File: src/rtl/ctrl_pkg.sv
// ctrl_pkg: shared opcode map, ALU op codes, FSM states and shift-op flags for ctrl_pipe.
package ctrl_pkg;

    localparam logic [3:0] OP_ADD = 4'b0000;
    localparam logic [3:0] OP_SUB = 4'b0001;
    localparam logic [3:0] OP_AND = 4'b0010;
    localparam logic [3:0] OP_XOR = 4'b0011;
    localparam logic [3:0] OP_COM = 4'b0100;
    localparam logic [3:0] OP_MUL = 4'b0101;
    localparam logic [3:0] OP_SLL = 4'b0110;
    localparam logic [3:0] OP_SRL = 4'b0111;
    localparam logic [3:0] OP_NOP = 4'b1111;

    localparam logic [2:0] ALU_ADD = 3'b000;
    localparam logic [2:0] ALU_SUB = 3'b001;
    localparam logic [2:0] ALU_AND = 3'b010;
    localparam logic [2:0] ALU_XOR = 3'b011;
    localparam logic [2:0] ALU_COM = 3'b100;
    localparam logic [2:0] ALU_MUL = 3'b101;
    localparam logic [2:0] ALU_SLL = 3'b110;
    localparam logic [2:0] ALU_SRL = 3'b111;

    // Bit i set when ALU op i takes an immediate/shift-amount operand.
    localparam logic [7:0] SHIFT_OPS = 8'b1100_0000;

    typedef enum logic {
        IDLE = 1'b0,
        MUL  = 1'b1
    } state_t;

endpackage

File: src/rtl/ctrl_decode.sv
// ctrl_decode: combinational opcode decoder.
//   op         in   opcode; op[2:0] is the ALU op field, op[OP_W-1] selects the NOP/illegal space
//   wen        out  single-cycle register write (MUL writes back later, so 0 here)
//   alusrc     out  immediate/shift-amount operand
//   aluop      out  ALU operation, zero for NOP/illegal
//   is_mul     out  multi-cycle multiply
//   is_illegal out  1xxx opcode other than NOP
module ctrl_decode
    import ctrl_pkg::*;
#(
    parameter int OP_W    = 4,
    parameter int ALUOP_W = 3
) (
    input  logic [OP_W-1:0]    op,
    output logic               wen,
    output logic               alusrc,
    output logic [ALUOP_W-1:0] aluop,
    output logic               is_mul,
    output logic               is_illegal
);

    logic ext;

    always_comb begin
        ext        = op[OP_W-1];
        is_mul     = op == OP_W'(OP_MUL);
        is_illegal = ext && op != OP_W'(OP_NOP);
        wen        = !ext && !is_mul;
        alusrc     = !ext && SHIFT_OPS[op[2:0]];
        aluop      = ext ? '0 : ALUOP_W'(op[2:0]);
    end

endmodule

File: src/rtl/ctrl_pipe.sv
// ctrl_pipe: registered, handshaked control decoder with multi-cycle MUL sequencing and flush.
//   clk, rst_n         core clock, asynchronous active-low reset
//   in_valid/in_ready  opcode handshake from ID; in_op opcode, in_rd destination register
//   flush              synchronous kill of in-flight work, beats accept
//   ex_valid           EX control valid; aluop/alusrc ALU control
//   wen/wb_rd          register-file write enable and address
//   trap/trap_clr      sticky illegal-opcode flag and its clear (only with CTRL_ILLEGAL_TRAP_EN)
module ctrl_pipe
    import ctrl_pkg::*;
#(
    parameter int OP_W       = 4,
    parameter int ALUOP_W    = 3,
    parameter int RA_W       = 4,
    parameter int MUL_CYCLES = 3
) (
    input  logic               clk,
    input  logic               rst_n,
    input  logic               in_valid,
    output logic               in_ready,
    input  logic [OP_W-1:0]    in_op,
    input  logic [RA_W-1:0]    in_rd,
    input  logic               flush,
    output logic               ex_valid,
    output logic [ALUOP_W-1:0] aluop,
    output logic               alusrc,
    output logic               wen,
    output logic [RA_W-1:0]    wb_rd
`ifdef CTRL_ILLEGAL_TRAP_EN
    ,
    output logic               trap,
    input  logic               trap_clr
`endif
);

    localparam int CNT_W = 4;

    state_t             state;
    logic [CNT_W-1:0]   cnt;
    logic               accept;
    logic               dec_wen;
    logic               dec_alusrc;
    logic [ALUOP_W-1:0] dec_aluop;
    logic               dec_is_mul;
    logic               dec_is_illegal;

    ctrl_decode #(.OP_W(OP_W), .ALUOP_W(ALUOP_W)) u_decode (
        .op         (in_op),
        .wen        (dec_wen),
        .alusrc     (dec_alusrc),
        .aluop      (dec_aluop),
        .is_mul     (dec_is_mul),
        .is_illegal (dec_is_illegal)
    );

`ifdef CTRL_ILLEGAL_TRAP_EN
    always_ff @(posedge clk or negedge rst_n)
        if (!rst_n)
            trap <= 1'b0;
        else if (accept && dec_is_illegal)
            trap <= 1'b1;
        else if (trap_clr)
            trap <= 1'b0;

    assign in_ready = rst_n && state == IDLE && !flush && !trap;
`else
    assign in_ready = rst_n && state == IDLE && !flush;
`endif

    assign accept = in_valid && in_ready;

    // The write-back is registered on the edge where cnt==1, so the wen cycle
    // already sees IDLE and can accept the next opcode at full rate.
    always_ff @(posedge clk or negedge rst_n)
        if (!rst_n) begin
            state    <= IDLE;
            cnt      <= '0;
            ex_valid <= 1'b0;
            aluop    <= '0;
            alusrc   <= 1'b0;
            wen      <= 1'b0;
            wb_rd    <= '0;
        end else if (flush) begin
            state    <= IDLE;
            cnt      <= '0;
            ex_valid <= 1'b0;
            wen      <= 1'b0;
        end else if (state == MUL) begin
            ex_valid <= 1'b0;
            cnt      <= cnt - 1'b1;
            wen      <= cnt == CNT_W'(1);
            state    <= cnt == CNT_W'(1) ? IDLE : MUL;
        end else if (accept) begin
            ex_valid <= dec_wen || dec_is_mul;
            aluop    <= dec_aluop;
            alusrc   <= dec_alusrc;
            wen      <= dec_wen;
            wb_rd    <= (dec_wen || dec_is_mul) ? in_rd : '0;
            state    <= dec_is_mul ? MUL : IDLE;
            cnt      <= dec_is_mul ? CNT_W'(MUL_CYCLES - 1) : '0;
        end else begin
            ex_valid <= 1'b0;
            wen      <= 1'b0;
        end

endmodule

File: config.mk
export PLATFORM = asap7
export DESIGN_NAME = ctrl_pipe
export DESIGN_NICKNAME = d
export VERILOG_FILES = /design/src/rtl/ctrl_pkg.sv /design/src/rtl/ctrl_decode.sv /design/src/rtl/ctrl_pipe.sv
export SDC_FILE = /design/constraint.sdc
export NUM_CORES = 1
export LEC_CHECK = 0
export BUFFER_PORTS_ARGS = -buffer_cell BUFx2_ASAP7_75t_R
export CORE_ASPECT_RATIO = 1.25
export CORE_MARGIN = 2
export CORE_UTILIZATION = 50
export CORNER = WC
export CTS_CLUSTER_SIZE = 14
export DETAILED_ROUTE_END_ITERATION = 6
export GPL_TIMING_DRIVEN = 0
export PLACE_DENSITY = 0.78
export REMOVE_ABC_BUFFERS = 1
export SYNTH_ARGS = -nofsm -noshare
export SYNTH_HDL_FRONTEND = slang
export SYNTH_SLANG_ARGS = --single-unit
File: constraint.sdc
# times in ps, capacitances in fF
create_clock -name clk -period 445 [get_ports clk]
set_clock_uncertainty 5 [all_clocks]
set_input_delay 66.75 -clock clk [delete_from_list [all_inputs] [get_ports clk]]
set_output_delay 66.75 -clock clk [all_outputs]
set_load 2 [all_outputs]
File: asap7_excerpts/config.mk
# From asap7/config.mk (excerpt)
# A value set with ?= is a default, which the design's own settings replace.
export DONT_USE_CELLS          = *x1p*_ASAP7* *xp*_ASAP7*
export DONT_USE_CELLS          += SDF* ICG*
export MIN_ROUTING_LAYER       ?= M2
export MIN_CLK_ROUTING_LAYER   ?= M4
export MAX_ROUTING_LAYER       ?= M7
File: asap7_excerpts/tech.lef
# From asap7/lef/asap7_tech_1x_201209.lef (excerpt)
LAYER M2
  TYPE ROUTING ;
  DIRECTION HORIZONTAL ;
  WIDTH 0.018 ;
  PITCH 0.045 0.036 ;
END M2
LAYER M3
  TYPE ROUTING ;
  DIRECTION VERTICAL ;
  PITCH 0.036 ;
  WIDTH 0.018 ;
END M3
LAYER M4
  TYPE ROUTING ;
  DIRECTION HORIZONTAL ;
  PITCH 0.048 ;
  WIDTH 0.024 ;
END M4
LAYER M5
  TYPE ROUTING ;
  DIRECTION VERTICAL ;
  PITCH 0.048 ;
  WIDTH 0.024 ;
END M5
LAYER M6
  TYPE ROUTING ;
  DIRECTION HORIZONTAL ;
  PITCH 0.064 ;
  WIDTH 0.032 ;
END M6
LAYER M7
  TYPE ROUTING ;
  DIRECTION VERTICAL ;
  PITCH 0.064 ;
  WIDTH 0.032 ;
  TYPE ROUTING ;
  DIRECTION VERTICAL ;
END M7
# From asap7/lef/asap7sc7p5t_28_R_1x_220121a.lef (excerpt)
SITE asap7sc7p5t
  CLASS CORE ;
  SIZE 0.054 BY 0.270 ;
END asap7sc7p5t
File: asap7_excerpts/setRC.tcl
# From asap7/setRC.tcl (excerpt)
# kohm/um and fF/um, for estimates until the routed wires are extracted.
set_layer_rc -layer M2 -resistance 4.62311E-02 -capacitance 1.84542E-01
set_layer_rc -layer M3 -resistance 3.63251E-02 -capacitance 1.53955E-01
set_layer_rc -layer M4 -resistance 2.03083E-02 -capacitance 1.89434E-01
set_layer_rc -layer M5 -resistance 1.93005E-02 -capacitance 1.71593E-01
set_layer_rc -layer M6 -resistance 1.18619E-02 -capacitance 1.76146E-01
set_layer_rc -layer M7 -resistance 1.25311E-02 -capacitance 1.47030E-01
set_wire_rc -signal -resistance 3.23151E-02 -capacitance 1.73323E-01
set_wire_rc -clock -resistance 5.13971E-02 -capacitance 1.44549E-01
File: asap7_excerpts/cells.lib
/* Excerpt of the cell library that the flow read, with its values unchanged. It holds, for a
   selection of cell families, the type with the most instances after synthesis of the first run. It
   also covers part of the worst setup path after synthesis of the first run. Some of that path's
   arcs have their delay table, with only the index points near the path's slews and loads. All
   files have the units and conditions of the first. Everything else is left out. */
/* asap7/lib/NLDM/asap7sc7p5t_AO_RVT_SS_nldm_211120.lib.gz */
library (asap7sc7p5t_AO_RVT_SS_nldm_211120) {
  delay_model : table_lookup;
  capacitive_load_unit (1,ff);
  leakage_power_unit : "1pW";
  time_unit : "1ps";
  voltage_unit : "1V";
  nom_temperature : 100;
  nom_voltage : 0.63;
  operating_conditions (PVT_0P63V_100C) {
    process : 1;
    temperature : 100;
    voltage : 0.63;
  }
  lu_table_template (delay_template_7x7_x1) {
    variable_1 : input_net_transition;
    variable_2 : total_output_net_capacitance;
  }
  cell (AO21x1_ASAP7_75t_R) {
    area : 0.08748;
    leakage_power () {
      value : 1595.57;
    }
    pin (Y) {
      direction : output;
      function : "(A1 * A2) + (B)";
      timing () {
        related_pin : "A2";
        timing_sense : positive_unate;
        timing_type : combinational;
        cell_rise (delay_template_7x7_x1) {
          index_1 ("10, 20, 40");
          index_2 ("0.72, 1.44");
          values ( \
            "25.9485, 31.1672", \
            "29.2245, 34.4322", \
            "34.8006, 40.0565" \
          );
        }
      }
    }
    pin (A1) {
      direction : input;
      capacitance : 0.514506;
    }
    pin (A2) {
      direction : input;
      capacitance : 0.528252;
    }
    pin (B) {
      direction : input;
      capacitance : 0.529141;
    }
  }
}
/* asap7/lib/NLDM/asap7sc7p5t_INVBUF_RVT_SS_nldm_220122.lib.gz */
library (asap7sc7p5t_INVBUF_RVT_SS_nldm_211120) {
  lu_table_template (delay_template_7x7_x1) {
    variable_1 : input_net_transition;
    variable_2 : total_output_net_capacitance;
  }
  cell (BUFx6f_ASAP7_75t_R) {
    area : 0.1458;
    pin (Y) {
      direction : output;
      function : "A";
      timing () {
        related_pin : "A";
        timing_sense : positive_unate;
        timing_type : combinational;
        cell_rise (delay_template_7x7_x1) {
          index_1 ("10, 20, 40");
          index_2 ("2.88, 5.76, 11.52");
          values ( \
            "22.4354, 26.2877, 32.9521", \
            "26.0903, 29.8465, 36.5101", \
            "32.6793, 36.4116, 43.1712" \
          );
        }
      }
    }
    pin (A) {
      direction : input;
      capacitance : 1.11924;
    }
  }
  cell (INVx1_ASAP7_75t_R) {
    area : 0.04374;
    leakage_power () {
      value : 707.158;
    }
    pin (Y) {
      direction : output;
      function : "!A";
    }
    pin (A) {
      direction : input;
      capacitance : 0.578766;
    }
  }
}
/* asap7/lib/NLDM/asap7sc7p5t_SEQ_RVT_SS_nldm_220123.lib */
library (asap7sc7p5t_SEQ_RVT_SS_nldm_220123) {
  lu_table_template (delay_template_7x7) {
    variable_1 : input_net_transition;
    variable_2 : total_output_net_capacitance;
  }
  cell (DFFASRHQNx1_ASAP7_75t_R) {
    area : 0.37908;
    leakage_power () {
      value : 4004.39;
    }
    pin (QN) {
      direction : output;
      function : "IQN";
      timing () {
        related_pin : "CLK";
        timing_sense : non_unate;
        timing_type : rising_edge;
        cell_rise (delay_template_7x7) {
          index_1 ("5, 10");
          index_2 ("0.72, 1.44");
          values ( \
            "75.4111, 83.5419", \
            "77.2531, 85.3986" \
          );
        }
      }
    }
    pin (CLK) {
      direction : input;
      capacitance : 0.433982;
    }
    pin (D) {
      direction : input;
      capacitance : 0.527811;
    }
    pin (RESETN) {
      direction : input;
      capacitance : 0.704025;
    }
    pin (SETN) {
      direction : input;
      capacitance : 1.02641;
    }
    ff (IQN,IQNN) {
      clear : "!SETN";
      clocked_on : "CLK";
      next_state : "!D";
      preset : "!RESETN";
    }
  }
}
/* asap7/lib/NLDM/asap7sc7p5t_SIMPLE_RVT_SS_nldm_211120.lib.gz */
library (asap7sc7p5t_SIMPLE_RVT_SS_nldm_211120) {
  lu_table_template (delay_template_7x7_x1) {
    variable_1 : input_net_transition;
    variable_2 : total_output_net_capacitance;
  }
  cell (AND4x2_ASAP7_75t_R) {
    area : 0.11664;
    pin (Y) {
      direction : output;
      function : "(A * B * C * D)";
      timing () {
        related_pin : "A";
        timing_sense : positive_unate;
        timing_type : combinational;
        cell_rise (delay_template_7x7_x1) {
          index_1 ("20, 40");
          index_2 ("2.88, 5.76");
          values ( \
            "58.9017, 70.9281", \
            "64.5856, 76.6289" \
          );
        }
      }
      timing () {
        related_pin : "D";
        timing_sense : positive_unate;
        timing_type : combinational;
        cell_rise (delay_template_7x7_x1) {
          index_1 ("5, 10, 20");
          index_2 ("1.44, 2.88");
          values ( \
            "52.18, 59.5983", \
            "53.3875, 60.7908", \
            "55.3168, 62.7108" \
          );
        }
      }
    }
    pin (A) {
      direction : input;
      capacitance : 0.551918;
    }
    pin (B) {
      direction : input;
      capacitance : 0.510145;
    }
    pin (C) {
      direction : input;
      capacitance : 0.506516;
    }
    pin (D) {
      direction : input;
      capacitance : 0.524189;
    }
  }
}
# Use of the excerpt's cells after synthesis of the first run

Instances and area:

| library cell     | count | area (um2) |
|---|---|---|
| INVx1            | 18    | 0.787 |
| DFFASRHQNx1      | 15    | 5.686 |
| AO21x1           | 12    | 1.050 |
| BUFx6f           | 2     | 0.292 |
| AND4x2           | 2     | 0.233 |
| other types (20) | 36    | 3.368 |
| total            | 85    | 11.416 |

# Cell delays on the worst setup path before layout of the first run

OpenSTA, ideal clock, no wires.

Kind: register to register
Launch clock arrival: 0.0 ps

Arcs:

| library cell | pins    | edges      | input transition (ps) | fanout | load (fF) | cell delay (ps) | output arrival (ps) |
|---|---|---|---|---|---|---|---|
| DFFASRHQNx1  | CLK->QN | rise->rise | 0.0                   | 1      | 1.12      | 78.1            | 78.1 |
| BUFx6f       | A->Y    | rise->rise | 36.4                  | 10     | 6.49      | 36.1            | 114.2 |
| AND4x2       | A->Y    | rise->rise | 22.1                  | 4      | 3.01      | 60.0            | 174.2 |
| BUFx6f       | A->Y    | rise->rise | 37.7                  | 10     | 5.09      | 34.8            | 209.0 |
| AO21x1       | A2->Y   | rise->rise | 19.0                  | 1      | 0.52      | 27.5            | 236.5 |
| AND4x2       | D->Y    | rise->rise | 15.4                  | 1      | 0.53      | 49.8            | 286.2 |

Arrival: 286.2 ps
Data required time: 404.0 ps
Slack: 117.8 ps

==> run summary, run 1 <==
Post-DRT Antenna Nets - 0
Slew Limit Fails - 0
Hold buffers post-CTS - 0
Clock network fraction of design power - 30.3%
Worst R2R End - cnt[0]
CTS tree - built
Min cycle time layout - 391 ps
DRT M2 WL - 80 um
Fmax achieved - 2560 MHz
Class of the worst hold path - in2async
Reg clk slew, reported paths - 41 ps
Largest delay share family, worst path - flip-flops
Clock buffer depth - 2
Total global routing overflow - 0
Die area - 77.3 um^2
M3 routed WL - 116 um
Global-route wire length before repair - 380 um
Mapped Area - 11.4 um^2
Pin count of the biggest net entering global routing - 19
M4 wire length - 20 um
CTS Root Cell - BUFx2
P per Cell Area - 3820 nW/um^2
Num CTS Buffers - 3
WS Path Type - reg2reg
Reg2reg start - state
Crit-path max FO - 11
Final setup fails - 0
Dpl hpwl - 186 um
Fin. Hold Viols - 0
Worst path required time - 476 ps
Comb power frac - 25.5%
DRC viols - 0
Worst-path cell chain - INVx2, OR4x1, AND3x1, OA21x2
RD Place Congestion - 0.474
Total setup buffers inserted after CTS - 0
CTS H-Tree Depth - 1
Average size of a mapped cell - 0.134 um^2
Data arrival, critical path - 422 ps
P_leak - 143 nW
Sw power - 0.0000184 W
Die Span Y - 9.34 um
Share of cells above drive strength 1 - 31.1%
Worst-skew pair later-pin latency - 63 ps
Worst setup EP type - flip-flop
IO buf count - 22
Synth warn - 1
CTS sink cnt - 15
Slowest stage delay, CP - 149 ps
Die span in x - 8.27 um
RSZ-0062 raised after global routing - no
Routed wire length - 237 um
Initial Util - 52.8%
Yosys reg bits - 15
Peak supply drop - 1.66 mV
Tightest Pin Transition - 137 ps
Routed len/inst - 1.51 um
Max_cap viols - 0
Status - complete, no violations
Reg2reg setup slack - 54 ps
Post-Synthesis Cells - 85
GRT Overall Usage - 3.82%
Kind of start point of the critical path - flip-flop
DRT Pass-1 Iters - 2
Core area - 21.6 um^2
Fin util - 66.8%
Final nets - 132
Num rows - 19
DR vias/cell - 5.46
Antenna Cells - 0
Period utilization - 87.9%
Slew margin rel. - 57.1%
Fin Setup TNS - 0 ps
Total number of vias - 857
Post-CTS sizing - 0
Area growth syn-to-layout - 26.4%
CP Buf/Inv Count - 1
Vias in the first global route - 829
Drt first-iter violations - 22
Net Sw Frac - 33.4%
P_int - 0.0000365 W
Yosys cell types - 25
R2r worst-path depth - 4
Num ports - 23
Register area share after synthesis - 49.8%
CP max-delay cell - DFFASRHQNx1
Sequential power share - 44.1%
-- area by class of cell --
cell class                 count  area (um^2)
sequential                    15         5.69
tie                           15        0.656
inverter                      20        0.933
fill                         128         7.17
clock buffer                   4        0.292
timing repair buffer          22         1.60
tap                           38         1.11
multi-input combinational     43         4.16
-- routing by layer --
metal  share of wire (%)  GRT usage (%)  vias to the layer above
M1                     -              -                      328
M2                    34           7.28                      459
M7                     0              0                        -
M6                     0              0                        0
M3                    49           7.63                       51
M5                   8.0           2.34                        0
M4                   8.4           1.39                       19
-- stage by stage --
step	power [W]	area (um^2)	hold WS, ps	std cells	worst slack, ps
6_report	0.0000551	14.4	3.22	157	53.9
5_1_grt	0.0000576	14.4	3.05	157	43.9
4_1_cts	0.0000555	14.4	3.47	157	58.0
3_5_place_dp	0.0000391	14.1	83.5	153	65.8
3_3_place_gp	0.0000389	14.1	83.5	153	66.8
2_1_floorplan	0.0000331	11.4	33.5	93	94.3
-- synth_stat cells (all sizes together) --
library cell	count	share of area [%]
AND2	3	2.3
DFFASRHQN	15	50
AO21	12	9.2
OA21	1	0.89
OAI22	1	1.3
XNOR2	1	1.4
TIEHI	1	0.38
NAND2	1	0.77
BUF	6	5.2
OR4	1	0.89
AND3	11	8.4
AOI21	1	1.0
OR2	1	0.77
OA211	1	1.0
OR3	2	1.5
AND4	4	3.8
INV	20	8.2
AND5	1	1.0
AO32	1	1.0
OAI21	1	1.0
-- registers in the layout (all words and copies together), names as in the netlist --
name and count:
wen 1, aluop 3, alusrc 1, wb_rd 4, ex_valid 1, cnt 4, state 1
-- power groups by stage --
stage	Sequential, W	Clock (W)	Combinational (W)
finish	0.0000243	0.0000167	0.0000141
global route	0.0000244	0.0000182	0.0000150
CTS	0.0000243	0.0000170	0.0000142
detailed placement	0.0000250	0	0.0000141
global placement	0.0000249	0	0.0000140
floorplan	0.0000248	0	0.00000823
-- how the worst max path moves through the flow --
stage	slack [ps]	cells past startpoint	end	start
after CTS	58	4	cnt[0]	state
after detailed placement	66	4	cnt[0]	state
after global placement	67	4	cnt[0]	state
final	54	4	cnt[0]	state
after global routing	44	4	cnt[0]	state
after floorplan	94	3	wen	state
-- cells by family (layout without fill, tap and decap cells) --
kind of cell | Yosys count | in the layout | synth area share (%)
compound gates | 18 | 18 | 15.5
xor+xnor | 1 | 1 | 1.40
other cells | 1 | 15 | 0.383
flops | 15 | 15 | 49.8
simple gates | 24 | 24 | 19.5
buf+inv | 26 | 46 | 13.4
-- cell usage in the layout (no fill, tap or decap), types with 2 or more instances in the layout --
master and instances:
AND4x1 2, OR3x1 2, AND4x2 2, DFFASRHQNx1 15, TIEHIx1 15, AO21x1 12
BUFx2 26, AND3x1 11, INVx1 18, AND2x2 3
Power figures use the tool's default switching activity.
==> inputs of run 2 (changes only) <==
--- a/config.mk
+++ b/config.mk
@@ -6,15 +6,15 @@
 export NUM_CORES = 1
 export LEC_CHECK = 0
 export BUFFER_PORTS_ARGS = -buffer_cell BUFx2_ASAP7_75t_R
-export CORE_ASPECT_RATIO = 1.25
 export CORE_MARGIN = 2
-export CORE_UTILIZATION = 50
+export CORE_UTILIZATION = 35
 export CORNER = WC
 export CTS_CLUSTER_SIZE = 14
 export DETAILED_ROUTE_END_ITERATION = 6
 export GPL_TIMING_DRIVEN = 0
-export PLACE_DENSITY = 0.78
+export PLACE_DENSITY = 0.59
 export REMOVE_ABC_BUFFERS = 1
+export SLEW_MARGIN = 20
 export SYNTH_ARGS = -nofsm -noshare
 export SYNTH_HDL_FRONTEND = slang
 export SYNTH_SLANG_ARGS = --single-unit
==> run 2 against run 1 <==
- critical path depth did not move
- first-iteration DRC count fell by 91%
- combinational power barely moved
- critical path type unchanged
- global-route usage fell by 0.96 points
- non-clock buffer count did not move
- worst setup slack improved by 6.8 ps
- cell area rose by 0.40%
- sequential power barely moved
- power fell by 0.98%
- highest routed layer unchanged
- maximum frequency rose by 1.8%
- routed wire length fell by 6.3%
==> run summary, run 2 (synthesis results as in run 1) <==
Status - complete, no violations
GRT Overall Usage - 2.86% (-0.96 points)
Fin Setup TNS - 0 ps (unchanged)
Kind of start point of the critical path - flip-flop
Power Total - 0.0000545 W (-0.98%)
Sw power - 0.0000179 W (-3.0%)
Cells after DPL - 155 (+1.3%)
Cell Count, Final, Fillers Out - 159 (+1.3%)
CP Buf/Inv Count - 1 (unchanged)
Reg clk slew, reported paths - 41 ps (about the same)
Routed wire length - 222 um (-6.3%)
Antenna Cells - 0 (unchanged)
Post-DRT Antenna Nets - 0 (unchanged)
Worst path required time - 480 ps (+4 ps)
Tightest Pin Transition - 132 ps (-5.13 ps)
CTS tree - built
WS Path Type - reg2reg
GR M2 Demand/Resource - 5.49% (-1.8 points)
Slowest stage delay, CP - 147 ps (-2 ps)
Fin. Hold Viols - 0 (unchanged)
Fmax achieved - 2600 MHz (+1.8%)
Reg2reg setup slack - 61 ps (+7 ps)
Largest regs - cnt: 4 flops, wb_rd: 4 flops, aluop: 3 flops
DRC viols - 0 (unchanged)
Final setup fails - 0 (unchanged)
RD Place Congestion - 0.485 (+2.3%)
CTS sink cnt - 15 (unchanged)
Die span in x - 9.71 um (+17%)
Min cycle time layout - 384 ps (-6.77 ps)
M4 wire length - 19 um (-5.0%)
CTS Root Cell - BUFx2
CP max-delay cell - DFFASRHQNx1
Area growth syn-to-layout - 26.9%
Core area - 30.3 um^2 (+40%)
Global-route wire length before repair - 354 um (-6.8%)
Largest delay share family, worst path - flip-flops
Max_cap viols - 0 (unchanged)
M3 routed WL - 107 um (-7.8%)
Hold buffers post-CTS - 0 (unchanged)
Crit-path max FO - 11 (unchanged)
P_int - 0.0000365 W (about the same)
RSZ-0062 raised after global routing - no
Pin count of the biggest net entering global routing - 19 (unchanged)
Class of the worst hold path - in2async
Most frequent cells in the layout - 26 x BUFx2, 18 x INVx1, 15 x DFFASRHQNx1, 15 x TIEHIx1, 12 x AO21x1
DRT M2 WL - 79 um (-1.3%)
P per Cell Area - 3760 nW/um^2 (-1.4%)
Commonest non-fill, non-tap cell in the layout - BUFx2
Total number of vias - 825 (-3.7%)
DRT Pass-1 Iters - 2 (unchanged)
Fin Hold WS - 4.57 ps (+1.35 ps)
IO buf count - 22 (unchanged)
Drt first-iter violations - 2 (-91%)
M3 global-route usage - 5.61% (-2.0 points)
Data arrival, critical path - 419 ps (-3 ps)
Slew margin rel. - 58.7% (+1.6 points)
Comb power frac - 25.5% (about the same)
Num rows - 20 (+1)
Post-CTS sizing - 0 (unchanged)
Dpl hpwl - 179 um (-3.6%)
M4 usage - 1.62% (+0.23 points)
Net Sw Frac - 32.7% (-0.67 points)
GR peak layer - M3
Worst-path cell chain - INVx2, OR4x1, AND3x1, OA21x2
Placed Area - 14.2 um^2 (+0.41%)
Initial Util - 37.6% (-15 points)
Total setup buffers inserted after CTS - 0 (unchanged)
Worst-skew pair later-pin latency - 62 ps (about the same)
Share of cells above drive strength 1 - 31.1% (unchanged)
Clock buffer depth - 2 (unchanged)
Vias in the first global route - 727 (-12%)
P_leak - 143 nW (unchanged)
DR vias/cell - 5.19 (-4.9%)
Total global routing overflow - 0 (unchanged)
Worst setup EP type - flip-flop
Num ports - 23 (unchanged)
Clock network fraction of design power - 30.0% (-0.3 points)
Design Area, Final - 14.5 um^2 (+0.40%)
Num CTS Buffers - 3 (unchanged)
Die Span Y - 9.71 um (+4.0%)
Period utilization - 86.4% (-1.5 points)
Routed len/inst - 1.40 um (-7.5%)
Die area - 94.3 um^2 (+22%)
Final nets - 132 (unchanged)
Peak supply drop - 1.94 mV (+17%)
CTS H-Tree Depth - 1 (unchanged)
Sequential power share - 44.5% (+0.4 points)
Slew Limit Fails - 0 (unchanged)
## run 2: cell counts in the layout (fill, tap and decap cells not counted)
Identical to the previous run, type by type.
## run 2: stage by stage
stage / util [%] / worst slack [ps]
final: 47.8 / 60.7
after global routing: 47.8 / 41.1
after CTS: 47.8 / 57.7
after detailed placement: 46.8 / 59.5
after global placement: 46.8 / 60.7
after floorplan: - / 94.3
## run 2: path summary, 6_finish.rpt
| check | start | end | cells past startpoint |
|---|---|---|---|
| max reg2reg | state | cnt[0] | 4 |
| min | rst_n | wen | 1 |
| min reg2reg | wb_rd[1] | wb_rd[1] | 2 |
| min in group clk | flush | state | 2 |
| max in group asynchronous | rst_n | wb_rd[1] | 1 |
| max | state | cnt[0] | 4 |
## run 2: metal layers
metal / vias to the layer above / part of all wire [%]
M1: 328 / -
M2: 436 / 36
M3: 42 / 48
M4: 19 / 8.6
M5: 0 / 7.2
M6: 0 / 0
M7: - / 0
## run 2: worst register-to-register path: stages, from the launching register on
cell and delay, ps:
DFFASRHQNx1 147, INVx2 43, OR4x1 82, AND3x1 53, OA21x2 32
## run 2: area by class of cell
class | instances | area (um^2)
Tie cell | 15 | 0.656
Clock buffer | 4 | 0.292
Timing Repair Buffer | 22 | 1.60
Inverter | 20 | 0.933
Tap cell | 40 | 1.17
Multi-Input combinational cell | 43 | 4.16
Sequential cell | 15 | 5.69
Fill cell | 178 | 15.8
## run 2: power by group through the flow
stage / clock [W] / combinational, W / sequential (W)
6_report: 0.0000163 / 0.0000139 / 0.0000243
5_1_grt: 0.0000176 / 0.0000149 / 0.0000244
4_1_cts: 0.0000167 / 0.0000142 / 0.0000243
3_5_place_dp: 0 / 0.0000141 / 0.0000249
3_3_place_gp: 0 / 0.0000141 / 0.0000249
2_1_floorplan: 0 / 0.00000823 / 0.0000248
==> inputs of run 3 (changes only) <==
--- a/config.mk
+++ b/config.mk
@@ -12,8 +12,6 @@
 export CTS_CLUSTER_SIZE = 14
 export DETAILED_ROUTE_END_ITERATION = 6
 export GPL_TIMING_DRIVEN = 0
-export PLACE_DENSITY = 0.59
-export REMOVE_ABC_BUFFERS = 1
 export SLEW_MARGIN = 20
 export SYNTH_ARGS = -nofsm -noshare
 export SYNTH_HDL_FRONTEND = slang
==> run 3 against run 2 <==
- the run now ends with hold timing unresolved
- flip-flop and latch count unchanged
- non-clock buffer count up 6
- worst setup slack better by 46 ps
- register-to-register slack better by 46 ps
- largest power group unchanged
- via count up 3.6%
- clock power up 42%
- combinational power up 6%
- routed wire length up 3.6%
- sequential share of layout area down 1.9 points
- cell count up 3.8%
- core utilization up 2.4 points
==> run summary, run 3 (synthesis results as in run 1) <==
Status - finished, violations left
Failing checks - hold timing
Slew Limit Fails - 0 (unchanged)
Reg clk slew, reported paths - 45 ps (+4 ps)
Fillers - 163 (-8.4%)
Net Sw Frac - 30.9% (-1.8 points)
Fin Setup TNS - 0 ps (unchanged)
Largest regs - cnt: 4 flops, wb_rd: 4 flops, aluop: 3 flops
Sequential power share - 39.0% (-5.5 points)
Commonest non-fill, non-tap cell in the layout - BUFx2
CTS Root Cell - BUFx2
Total global routing overflow - 0 (unchanged)
RD Place Congestion - 0.469 (-3.3%)
Antenna Cells - 0 (unchanged)
Num CTS Buffers - 3 (unchanged)
Post-CTS sizing - 0 (unchanged)
Crit-path max FO - 10 (-1)
CP Buf/Inv Count - 2 (+1)
Final nets - 138 (+4.5%)
Peak supply drop - 2.40 mV (+23%)
Core area - 30.3 um^2 (unchanged)
Worst-path cell chain - BUFx6f, AND4x2, BUFx6f, AO21x1, AND4x2
CTS sink cnt - 15 (unchanged)
Cell Count, Final, Fillers Out - 165 (+3.8%)
Post-DRT Antenna Nets - 0 (unchanged)
Num ports - 23 (unchanged)
R2r worst-path depth - 5 (+1)
Reg2reg setup slack - 106 ps (+46 ps)
Sw power - 0.0000192 W (+7.3%)
Period utilization - 76.1% (-10 points)
Routed len/inst - 1.39 um (-0.16%)
Fmax achieved - 2950 MHz (+14%)
Die area - 94.3 um^2 (unchanged)
Pin count of the biggest net entering global routing - 19 (unchanged)
Share of cells above drive strength 1 - 34.4% (+3.3 points)
Min cycle time layout - 339 ps (-45.8 ps)
GRT Overall Usage - 2.99% (+0.13 points)
Slew margin rel. - 64.4% (+5.7 points)
Clock network fraction of design power - 37.3% (+7.3 points)
Worst setup EP type - flip-flop
Worst Setup EP - wen
P_leak - 163 nW (+14%)
CTS H-Tree Depth - 1 (unchanged)
Total number of vias - 855 (+3.6%)
Num rows - 20 (unchanged)
Clock buffer depth - 2 (unchanged)
IO buf count - 22 (unchanged)
Comb power frac - 23.6% (-1.9 points)
Fin. Hold Viols - 2 (+2)
P per Cell Area - 4070 nW/um^2 (+8.2%)
Initial Util - 37.6% (unchanged)
Hold buffers post-CTS - 0 (unchanged)
CTS tree - built
CP Depth - 5 (+1)
Reg2reg start - state
DR vias/cell - 5.18 (-0.13%)
Class of the worst hold path - in2async
Multi-input logic area - 4.16 um^2 (unchanged)
Total setup buffers inserted after CTS - 0 (unchanged)
Routed wire length - 230 um (+3.6%)
DRC viols - 0 (unchanged)
Slowest stage delay, CP - 93 ps (-54 ps)
Placed Area - 14.8 um^2 (+4.2%)
Reg area - 5.69 um^2 (unchanged)
Kind of start point of the critical path - flip-flop
WS Path Type - reg2reg
P_int - 0.0000426 W (+17%)
Dpl hpwl - 185 um (+3.5%)
Die Span Y - 9.71 um (unchanged)
Final setup fails - 0 (unchanged)
Max_cap viols - 0 (unchanged)
Worst R2R End - wen
Vias in the first global route - 763 (+5.0%)
Largest delay share family, worst path - simple AND/OR/NAND/NOR gates
DRT Pass-1 Iters - 2 (unchanged)
Data arrival, critical path - 375 ps (-44 ps)
Fin Hold WS - -0.533 ps (-5.11 ps)
Global-route wire length before repair - 371 um (+4.8%)
Most frequent cells in the layout - 28 x BUFx2, 18 x INVx1, 15 x DFFASRHQNx1, 15 x TIEHIx1, 12 x AO21x1
Die span in x - 9.71 um (unchanged)
Worst-skew pair later-pin latency - 65 ps (+3 ps)
Design Area, Final - 15.2 um^2 (+5.0%)
Worst path required time - 482 ps (+2 ps)
Drt first-iter violations - 30 (+28)
Area growth syn-to-layout - 33.3%
Cells after DPL - 161 (+3.9%)
RSZ-0062 raised after global routing - no
Origin of the worst setup path - state
CP max-delay cell - DFFASRHQNx1
Tightest Pin Transition - 114 ps (-18.1 ps)
==> run 3: cell count changes in the layout (fill, tap and decap cells not counted) <==
cell	before	now
BUFx10	0	1
BUFx2	26	28
BUFx3	0	1
BUFx6f	0	2
==> run 3: power groups by stage <==
stage / combinational [W] / clock, W / sequential [W]
after floorplan: 0.00000890 / 0 / 0.0000248
after global placement: 0.0000148 / 0 / 0.0000248
after detailed placement: 0.0000149 / 0 / 0.0000249
after CTS: 0.0000149 / 0.0000235 / 0.0000242
after global routing: 0.0000157 / 0.0000246 / 0.0000243
final: 0.0000147 / 0.0000231 / 0.0000242
==> run 3: final cells by class <==
class	instances	share of cell area (%)
multi-input cells	43	27.3
tie cells	15	4.31
repair buffers	22	10.5
plain buffers	6	3.93
flip-flops and latches	15	37.4
inverters	20	6.13
clock buffers	4	2.78
well taps	40	7.66
==> run 3: through the flow <==
step	util, %	worst slack, ps	total power [W]
detailed placement	48.8	68.0	0.0000398
global placement	48.8	70.6	0.0000396
CTS	50.2	106	0.0000626
floorplan	-	118	0.0000337
finish	50.2	106	0.0000620
global route	50.2	98.4	0.0000646
==> run 3: worst min path at each step <==
stage / start / endpoint / slack, ps / depth (start not counted)
after global placement: rst_n / wb_rd[2] / 84 / 1
after global routing: rst_n / wb_rd[2] / 0.8 / 1
after CTS: rst_n / wb_rd[2] / 2 / 1
after detailed placement: rst_n / wb_rd[2] / 85 / 1
final: rst_n / wb_rd[2] / -0.5 / 1
after floorplan: rst_n / aluop[0] / 34 / 0
==> run 3: per-layer routing <==
layer	vias to the layer above	track usage, %	wire [um]
M3	47	5.11	106
M7	-	0	0
M1	340	-	-
M2	446	6.46	89
M4	22	1.25	14
M5	0	1.98	20
M6	0	0	0
